`config.mk`:
```
export PLATFORM = asap7
export DESIGN_NAME = data_mem_bridge
export DESIGN_NICKNAME = d
export VERILOG_FILES = /design/src/rtl/data_mem_bridge.sv
export SDC_FILE = /design/constraint.sdc
export NUM_CORES = 1
export LEC_CHECK = 0
export BUFFER_PORTS_ARGS = -buffer_cell BUFx2_ASAP7_75t_R
export CAP_MARGIN = 20
export CORE_UTILIZATION = 46
export CORNER = TC
export CTS_CLUSTER_SIZE = 14
export DETAILED_ROUTE_END_ITERATION = 6
export HOLD_SLACK_MARGIN = 6.0
export PLACE_DENSITY = 0.87
export SYNTH_ARGS = -nofsm -noshare
export SYNTH_HDL_FRONTEND = slang
export SYNTH_SLANG_ARGS = --single-unit
```
`constraint.sdc`:
```
# times in ps, capacitances in fF
create_clock -name clk -period 254 [get_ports clk]
set_clock_uncertainty 20 [all_clocks]
set_input_delay 25.4 -clock clk [delete_from_list [all_inputs] [get_ports clk]]
set_output_delay 25.4 -clock clk [all_outputs]
set_load 5 [all_outputs]
```
`src/rtl/data_mem_bridge.sv`:
```
// Data-memory bridge: turns the core's combinational load/store request into a valid/ready
// bus request plus read-response channel, stalling the core until the access completes.
// Optional DATA_MEM_BRIDGE_ALIGN_CHECK_EN: misaligned accesses complete locally and set misaligned_err.
module data_mem_bridge #(
   parameter int                ADDR_W    = 32,
   parameter int                DATA_W    = 32,
   parameter int                TIMEOUT   = 255,
   parameter logic [DATA_W-1:0] ERR_RDATA = 32'hDEAD_BEEF
) (
   input  logic              clk,
   input  logic              reset,
   input  logic [ADDR_W-1:0] data_addr,
   input  logic              should_read_mem,
   input  logic              should_write_mem,
   input  logic [DATA_W-1:0] mem_write_data,
   output logic [DATA_W-1:0] mem_read_data,
   output logic              core_stall,
   output logic              bus_valid,
   input  logic              bus_ready,
   output logic              bus_write,
   output logic [ADDR_W-1:0] bus_addr,
   output logic [DATA_W-1:0] bus_wdata,
   input  logic              bus_rvalid,
   input  logic [DATA_W-1:0] bus_rdata,
`ifdef DATA_MEM_BRIDGE_ALIGN_CHECK_EN
   output logic              misaligned_err,
`endif
   output logic              timeout_err
);

   localparam int CW = $clog2(TIMEOUT + 1);

   typedef enum logic [1:0] {
      ST_IDLE = 2'd0,
      ST_REQ  = 2'd1,
      ST_WAIT = 2'd2,
      ST_DONE = 2'd3
   } state_t;

   state_t        state_r;
   state_t        next_state_s;
   logic [CW-1:0] cnt_r;
   logic          req_s;
   logic          mis_s;
   logic          mis_load_s;
   logic          tmo_s;
   logic          force_tmo_s;
   logic          start_s;

   // Next-state decode, timeout detection and the combinational core stall.
   always_comb begin
      req_s = should_read_mem | should_write_mem;
`ifdef DATA_MEM_BRIDGE_ALIGN_CHECK_EN
      mis_s = req_s & (data_addr[1:0] != 2'b00);
`else
      mis_s = 1'b0;
`endif
      tmo_s        = (cnt_r >= CW'(TIMEOUT - 1));
      start_s      = 1'b0;
      force_tmo_s  = 1'b0;
      mis_load_s   = 1'b0;
      next_state_s = state_r;
      case (state_r)
         ST_IDLE: begin
            if (mis_s) begin
               next_state_s = ST_DONE;
               mis_load_s   = ~should_write_mem;
            end else if (req_s) begin
               next_state_s = ST_REQ;
               start_s      = 1'b1;
            end else begin
               next_state_s = ST_IDLE;
            end
         end
         ST_REQ: begin
            // A read accepted on the last allowed cycle can no longer get its data in time.
            if (bus_ready && bus_write) begin
               next_state_s = ST_DONE;
            end else if (tmo_s) begin
               next_state_s = ST_DONE;
               force_tmo_s  = 1'b1;
            end else if (bus_ready) begin
               next_state_s = ST_WAIT;
            end else begin
               next_state_s = ST_REQ;
            end
         end
         ST_WAIT: begin
            if (bus_rvalid) begin
               next_state_s = ST_DONE;
            end else if (tmo_s) begin
               next_state_s = ST_DONE;
               force_tmo_s  = 1'b1;
            end else begin
               next_state_s = ST_WAIT;
            end
         end
         ST_DONE: next_state_s = ST_IDLE;
         default: next_state_s = ST_IDLE;
      endcase
      core_stall = ((state_r == ST_IDLE) & req_s) | (state_r == ST_REQ) | (state_r == ST_WAIT);
   end

   // State, bus request registers, timeout counter and load result.
   always_ff @(posedge clk or negedge reset) begin
      if (!reset) begin
         state_r       <= ST_IDLE;
         bus_valid     <= 1'b0;
         bus_write     <= 1'b0;
         bus_addr      <= '0;
         bus_wdata     <= '0;
         mem_read_data <= '0;
         cnt_r         <= '0;
         timeout_err   <= 1'b0;
      end else begin
         state_r   <= next_state_s;
         bus_valid <= (next_state_s == ST_REQ);
         if (start_s) begin
            bus_addr  <= data_addr;
            bus_wdata <= mem_write_data;
            bus_write <= should_write_mem;
            cnt_r     <= '0;
         end else if ((state_r == ST_REQ) || (state_r == ST_WAIT)) begin
            cnt_r <= cnt_r + CW'(1);
         end
         if ((state_r == ST_WAIT) && bus_rvalid) begin
            mem_read_data <= bus_rdata;
         end else if (force_tmo_s && !bus_write) begin
            mem_read_data <= ERR_RDATA;
         end else if (mis_load_s) begin
            mem_read_data <= '0;
         end
         if (force_tmo_s) begin
            timeout_err <= 1'b1;
         end
      end
   end

`ifdef DATA_MEM_BRIDGE_ALIGN_CHECK_EN
   // Sticky flag for accesses rejected by the alignment check.
   always_ff @(posedge clk or negedge reset) begin
      if (!reset) begin
         misaligned_err <= 1'b0;
      end else if ((state_r == ST_IDLE) && mis_s) begin
         misaligned_err <= 1'b1;
      end
   end
`endif

endmodule

```
# --- Yosys cells after proc, flatten, opt, wreduce, memory -nomap -nowiden ---
# Cells that the tools add are included.
word_totals:
  mem_count: 0
  latchBits: 0
  output_inout_bits: 100
  word_cells: 43
  in_bits: 102
  romBits: 0
  register_bits: 109
  mem_bits_rw: 0
classes:
  addsub: 1
  shift: 0
  n_bitwise: 4
  n_lt_le_gt_ge: 1
  n_mux: 17
  eq_ne: 4
  n_mul: 0
  n_div: 0
  reduce_logical: 8
ops:
  columns: ["op", "n"]
  rows:
  - ["$mux 32", 2]
  - ["$mux 8", 2]
  - ["$add 8x1->8 const B", 1]
  - ["$ge 8x8->1 const B", 1]
  - ["$mux 1", 8]
  - ["$pmux 2 s4", 1]
  - ["$mux 2", 3]
  - ["$eq 2x1->1 const B", 2]
  - ["$eq 2x2->1 const B", 2]
  - ["$reduce_bool 2->1", 2]
  - ["$logic_and 1x1->1", 3]
  - ["$or 1x1->1", 3]
  - ["$logic_not 2->1", 1]
  - ["$pmux 1 s2", 1]
  - ["$and 1x1->1", 1]
  - ["$logic_not 1->1", 1]
  - ["$logic_or 1x1->1", 1]

# --- Longest topological paths before layout ---
# Gate-level depths: netlist of run 1.
logic_depth:
  ltp_word: 7
  ltp_mapped: 7
  mapped_depth_nobuf: 5

# --- Worst setup path after synthesis of run 1 ---
# Ideal clock, no wire load.
synth_path:
  path_kind: "register to register"
  startpoint: "reg cnt_r[3]"
  endpoint: "reg mem_read_data[10]"
  arrival_ps: 215.6
  synth_period_minus_slack_ps: 263.4
  path_stages_with_launch: 6
  required_time_ps: 206.3
  setup_ps: 27.7
  setup_slack_ps: -9.4
  path_buffers: 1
  path_cell_list: "DFFASRHQNx1 -> OR4x1 -> NOR3x1 -> OAI22x1 -> BUFx3 -> AOI22x1"
synth_between:
  elab_chain_len: 6
  word_cells_on_any_way: 7
  cone_classes: "order compare: 1; mux: 4; reduce/logical: 2"
synth_rtl:
  columns: ["element", "line", "text"]
  rows:
  - ["start: declaration", "42", "logic [CW-1:0] cnt_r;"]
  - ["start signal: assignment", "124", "cnt_r <= cnt_r + CW'(1);"]
  - ["$ge 8x8->1 (*)", "58", "tmo_s = (cnt_r >= CW'(TIMEOUT - 1));"]
  - ["$mux 1 (*)", "79, 91", null]
  - ["$mux 1 (on tied branches)", "89, 77", null]
  - ["$pmux 1 s2 (*)", "63", "case (state_r)"]
  - ["$logic_and 1x1->1 (*)", "128", "end else if (force_tmo_s && !bus_write) begin"]
  - ["$reduce_bool 2->1 (no source line) (*)", null, null]
  - ["end signal: assignment", "127", "mem_read_data <= bus_rdata;"]
  - ["end: declaration", "16", "output logic [DATA_W-1:0] mem_read_data,"]
# Mark *: on every way between the ends. The rest lies on a longest branch, timed or not.
# A chain may end at the register's enable or synchronous reset.

# --- Worst setup path in the final report of run 1 ---
layout_path:
  startpoint: "reg state_r[1]"
  endpoint: "out core_stall"
layout_between:
  elab_chain_len: 4
  word_cells_on_any_way: 6
  cone_classes: "eq/ne: 2; bitwise: 3; reduce/logical: 1"
layout_rtl:
  columns: ["element", "line", "text"]
  rows:
  - ["start: declaration", "40", "state_t state_r;"]
  - ["start signal: assignment", "116", "state_r <= next_state_s;"]
  - ["$logic_not 2->1", "101", "core_stall = ((state_r == ST_IDLE) & req_s) | (state_r == ST_REQ) | (state_r == ST_WAIT);"]
  - ["$and 1x1->1", "101", null]
  - ["$or 1x1->1", "101", null]
  - ["$or 1x1->1 (*)", "101", null]
  - ["end: declaration", "17", "output logic core_stall,"]
# Marked as above.

==> results.json, run 1 <==
{
  "status": "finished, violations left",
  "violations": "setup timing",
  "utilization": 0.850,
  "hp-class": "in -> reg",
  "initial_utilization": 0.473,
  "dr.pass1.iters": 4,
  "via_per_inst": 6.40,
  "period_share": 1.17,
  "clkTransAtPathRegs_ps": 32,
  "clockBufferDepth": 2,
  "critPathCaptureType": "output pin",
  "tns_ps": -1147,
  "synth.avg_cell_area_um2": 0.147,
  "fmax_mhz": 3380,
  "whs_ps": 8.69,
  "async_reset_ff_frac": 1.00,
  "grt_overflow_total": 0,
  "ir_drop_uv": 7170,
  "globalRoutem3Util": 0.262,
  "tightest_slew_ps": 130,
  "io_pins": 202,
  "nets": 1284,
  "worstPathMaxFanout": 3,
  "reg2reg_from": "state_r[1]",
  "r2r_cells": 7,
  "cp.required_ps": 209,
  "die_h_um": 14.5,
  "ys_seq_area_frac": 0.579,
  "dieArea_um2": 209,
  "vias": 8170,
  "placed_cell_area_um2": 94.4,
  "ant_nets": 0,
  "endpoint": "core_stall",
  "fin_ws_ps": -42.2,
  "cts_tree": "done",
  "finalSetupViolCount": 96,
  "drive_gt1_frac": 0.548,
  "grt_busiest_layer": "M3",
  "dp.final_hpwl_mm": 1.24,
  "cts_htree_levels": 3,
  "clk_latency_ps": 68,
  "ff_latch_area_um2": 41.3,
  "r2r_end": "cnt_r[7]",
  "hold_start": "bus_rdata[29]",
  "rsz0062_at_grt": "yes",
  "ys_warn_count": 1,
  "path_class": "reg -> out",
  "finalHoldViolCount": 0,
  "cts_buffers": 9,
  "grtUsagem4": 0.0387,
  "drt_iter0_drc": 226,
  "grt_use_m2": 0.238,
  "cts-root-buf": "BUFx4",
  "syn2layout_area_growth_pct": 79.7,
  "start_kind": "register",
  "max_cap_viol_count": 0,
  "multi_input_area_um2": 21.8,
  "die_width_um": 14.5,
  "mostFrequentLayoutCells": "BUFx2, INVx1, DFFASRHQNx1, TIEHIx1, AO21x1",
  "mostFrequentLayoutCell": "BUFx2",
  "antenna_cells": 0,
  "arrival_ps": 251,
  "grt_pass1_vias": 6578,
  "critPathLaunch": "state_r[1]",
  "fp-row-count": 45,
  "syn_inst": 485,
  "synth_flop_cell": "DFFASRHQNx1",
  "maxSlewViolCount": 0,
  "ff2ff_setup_slack_ps": -28,
  "wl_mm": 2.80,
  "yosys_register_bits": 109,
  "power_density_mw_per_mm2": 25400,
  "p_leak_nw": 99.9,
  "syn-cell-area_um2": 71.3,
  "wl_per_cell_um": 2.19,
  "stdcell_area_um2": 128,
  "finalCriticalPeriod_ps": 296,
  "drc": 0,
  "grt_start_max_net_pins": 50,
  "grt_pass1_wl_mm": 3.22,
  "core_area_um2": 151,
  "cts_sinks": 109,
  "gp_congestion": 0.559,
  "relSlewSlack": 0.593,
  "synthDistinctLibCells": 32,
  "grt_util_all_layers": 0.120,
  "dp_slack_ps": -8.02,
  "port_buffers": 201,
  "fillers": 494
}
==> area by class of cell <==
| cell class | count | share of cell area |
|---|---|---|
| Clock buffer | 10 | 0.00876 |
| Clock inverter | 6 | 0.00432 |
| Inverter | 131 | 0.0453 |
| Multi-Input combinational cell | 214 | 0.170 |
| Sequential cell | 109 | 0.322 |
| Tap cell | 90 | 0.0205 |
| Tie cell | 109 | 0.0372 |
| Timing Repair Buffer | 608 | 0.391 |
==> what timing repair did <==
| item | 4_1_cts | 5_1_grt |
|---|---|---|
| gates cloned | 2 | 17 |
| hold buffers | 186 | 146 |
| endpoints found under the hold margin | 210 | 101 |
| pin swaps | 3 | 75 |
| setup buffers | 11 | 16 |
| setup endpoints to repair | 43 | 100 |
| gates resized for setup | 15 | 70 |
==> worst max-delay path, cell delays in order (launching register included) <==
cell         delay [ps]
DFFASRHQNx1          69
BUFx3                26
BUFx6f               17
OAI21x1              17
AND2x4               27
INVx4                 8
BUFx6f               18
==> synth_stat cells (3+ instances only) <==
cell,instances,area share
AND3x1,64,0.078
AO21x1,69,0.085
NOR2x1,4,0.0049
AO32x1,8,0.013
AOI22x1,24,0.049
AND2x2,4,0.0049
AOI211x1,3,0.0074
DFFASRHQNx1,109,0.58
INVx1,129,0.079
OAI21x1,5,0.0082
OR3x1,5,0.0061
BUFx6f,4,0.0082
BUFx2,19,0.019
OA21x2,6,0.0086
OR4x1,3,0.0043
OR2x2,3,0.0037
BUFx3,8,0.0098
==> flip-flops by register name, indices dropped and copies added, names as in the netlist <==
name / flops
cnt_r: 8
mem_read_data: 32
bus_addr: 32
state_r: 2
timeout_err: 1
bus_valid: 1
bus_write: 1
bus_wdata: 32
==> cells by family after synthesis <==
group           count (synthesis)  synth area share
buf+inv                       162             0.118
other cells                     1          0.000613
flops                         109             0.579
simple gates                   90             0.116
xor+xnor                        3           0.00675
compound gates                120             0.179
==> per-layer routing <==
metal,wire length [µm],vias up
M3,1470,970
M5,188,0
M6,0,0
M4,421,178
M1,-,2828
M2,725,4194
M7,0,-
==> how the worst min path moves through the flow <==
stage,endpoint,slack (ps),cells after the start
finish,mem_read_data[29],9,5
global route,mem_read_data[24],5,5
CTS,bus_wdata[1],-34,3
detailed placement,bus_addr[5],22,1
global placement,bus_addr[5],22,1
floorplan,bus_addr[0],-16,0
==> where the power goes <==
part / internal, mW / switching [mW]
combinational: 0.888 / 1.13
sequential: 0.841 / 0.121
clock: 0.0938 / 0.180
total: 1.82 / 1.43
==> stage by stage <==
stage                     std cells  total power [mW]
after global routing           1277              3.32
final                          1277              3.25
after floorplan                 593              2.10
after CTS                      1105              2.89
after detailed placement        890              2.52
after global placement          890              2.51
(Power assumes the default switching activity.)
==> run 2: changes to the inputs <==
--- a/config.mk
+++ b/config.mk
@@ -13,6 +13,7 @@
 export DETAILED_ROUTE_END_ITERATION = 6
 export HOLD_SLACK_MARGIN = 6.0
 export PLACE_DENSITY = 0.87
+export RECOVER_POWER = 50
 export SYNTH_ARGS = -nofsm -noshare
 export SYNTH_HDL_FRONTEND = slang
 export SYNTH_SLANG_ARGS = --single-unit
==> run 2 against run 1 <==
Effect of this change: the run still ends with setup timing unresolved; die area did not move; worst hold slack got worse by 0.15 ps; power fell by 0.11%; final cell count did not move; non-clock buffer count did not move; via count fell by 0.21%; combinational power barely moved; maximum frequency rose by 0.39%; largest cell class unchanged.
==> results.json, run 2 (synthesized netlist as in run 1, its figures left out) <==
{
  "wl_per_cell_um": 2.20,
  "fp-row-count": 45,
  "die_width_um": 14.5,
  "crit_top_cell": "BUFx6f",
  "slowest_delay_ps": 68,
  "status": "finished, violations left",
  "ff2ff_setup_slack_ps": -27,
  "arrival_ps": 250,
  "reg2reg_from": "state_r[1]",
  "core_area_um2": 151,
  "tightest_slew_ps": 128,
  "gp_congestion": 0.559,
  "antenna_cells": 0,
  "r2r_cells": 7,
  "start_kind": "register",
  "r2r_end": "cnt_r[7]",
  "mostFrequentLayoutCell": "BUFx2",
  "mostFrequentLayoutCells": "BUFx2, INVx1, DFFASRHQNx1, TIEHIx1, AO21x1",
  "finalPower_mw": 3.25,
  "relSlewSlack": 0.600,
  "clkTransAtPathRegs_ps": 32,
  "dp_slack_ps": -8.02,
  "m2_length_um": 729,
  "grt_start_max_net_pins": 50,
  "nets": 1284,
  "holdPathEnd": "mem_read_data[29]",
  "cp.required_ps": 209,
  "wl_mm": 2.81,
  "grt_overflow_total": 0,
  "syn2layout_area_growth_pct": 79.4,
  "wl_m4_um": 413,
  "via_per_inst": 6.38,
  "ant_nets": 0,
  "die_h_um": 14.5,
  "p_leak_nw": 99.4,
  "crit_slowest_cell": "DFFASRHQNx1",
  "finalHoldViolCount": 0,
  "critPathTopFamily": "buffers and inverters",
  "violations": "setup timing",
  "cts_sinks": 109,
  "clk_latency_ps": 68,
  "fin_ws_ps": -41.1,
  "finalSetupViolCount": 95,
  "cts-root-buf": "BUFx4",
  "port_buffers": 201,
  "crit_buf_inv": 4,
  "drt_iter0_drc": 205,
  "critPathCaptureType": "output pin",
  "reg.largest.list": "bus_addr (32), bus_wdata (32), mem_read_data (32)",
  "m3_length_mm": 1.47,
  "period_share": 1.16,
  "power_density_mw_per_mm2": 25400,
  "dieArea_um2": 209,
  "io_pins": 202,
  "maxSlewViolCount": 0,
  "cts_buffers": 9,
  "hp-class": "in -> reg",
  "worstPathMaxFanout": 3,
  "whs_path_depth": 5,
  "grt_pass1_vias": 6578,
  "vias": 8153,
  "drc": 0,
  "cts_htree_levels": 3,
  "fmax_mhz": 3390,
  "drive_gt1_frac": 0.548,
  "dp.final_hpwl_mm": 1.24,
  "grt_util_all_layers": 0.120,
  "dr.pass1.iters": 4,
  "rsz0062_at_grt": "yes",
  "finalCriticalPeriod_ps": 295,
  "crit_chain": "BUFx3 > BUFx6f > OAI21x1 > AND2x4 > INVx4 > BUFx6f",
  "cts_tree": "done",
  "grt_pass1_wl_mm": 3.22,
  "clockBufferDepth": 2,
  "hold_start": "bus_rdata[29]",
  "initial_utilization": 0.473,
  "max_cap_viol_count": 0,
  "ir_drop_uv": 7130,
  "path_class": "reg -> out"
}
-- run 2: cell types whose count changed in the layout (fill, tap and decap cells not counted) --
| cell | change |
|---|---|
| BUFx6f | -3 |
| BUFx3 | -2 |
| BUFx2 | +5 |
-- run 2: final cells by class --
type	count	area, µm²
Sequential cell	109	41.3
Clock buffer	10	1.12
Fill cell	497	22.9
Timing Repair Buffer	608	49.9
Clock inverter	6	0.554
Inverter	131	5.80
Multi-Input combinational cell	214	21.8
Tie cell	109	4.77
Tap cell	90	2.62
-- run 2: layer usage --
layer  track usage  share of wire  up-vias
M1               -              -     2828
M2           0.238           0.26     4167
M3           0.262           0.52      973
M4          0.0387           0.15      183
M5          0.0454          0.069        2
M6               0              0        0
M7               0              0        -
-- run 2: worst max-delay path by stage --
stage / from / to / slack [ps] / cells past startpoint
final: state_r[1] / core_stall / -41 / 6
after global routing: state_r[1] / core_stall / -50 / 6
after CTS: state_r[1] / core_stall / -37 / 6
after global placement: cnt_r[6] / mem_read_data[0] / -5 / 5
after detailed placement: cnt_r[6] / mem_read_data[7] / -8 / 5
after floorplan: cnt_r[3] / mem_read_data[10] / -4 / 5
-- run 2: report_power, final --
group | switching, mW | internal, mW
sequential | 0.121 | 0.841
clock | 0.179 | 0.0938
combinational | 1.13 | 0.886
-- run 2: through the flow --
stage	TNS (ps)	hold slack (ps)	instance area, µm²	instances	utilization
detailed placement	-192	21.7	94.4	890	0.626
global route	-1525	5.09	128	1277	0.848
global placement	-99.9	22.3	94.4	890	0.626
floorplan	-86.8	-15.8	76.2	593	-
CTS	-56.8	-34.3	111	1105	0.738
finish	-1072	8.54	128	1277	0.848
-- run 2: worst min-delay path: cells and delay by family --
family | cells | cell delay [ps]
buf+inv | 4 | 67
compound gates | 1 | 22
-- run 2: repair_timing --
item	4_1_cts	5_1_grt
setup buffers	11	16
setup endpoints to repair	43	100
hold endpoints to repair	210	101
hold buffers	186	146
pin swaps	3	75
resized for setup	15	70
gates cloned	2	17
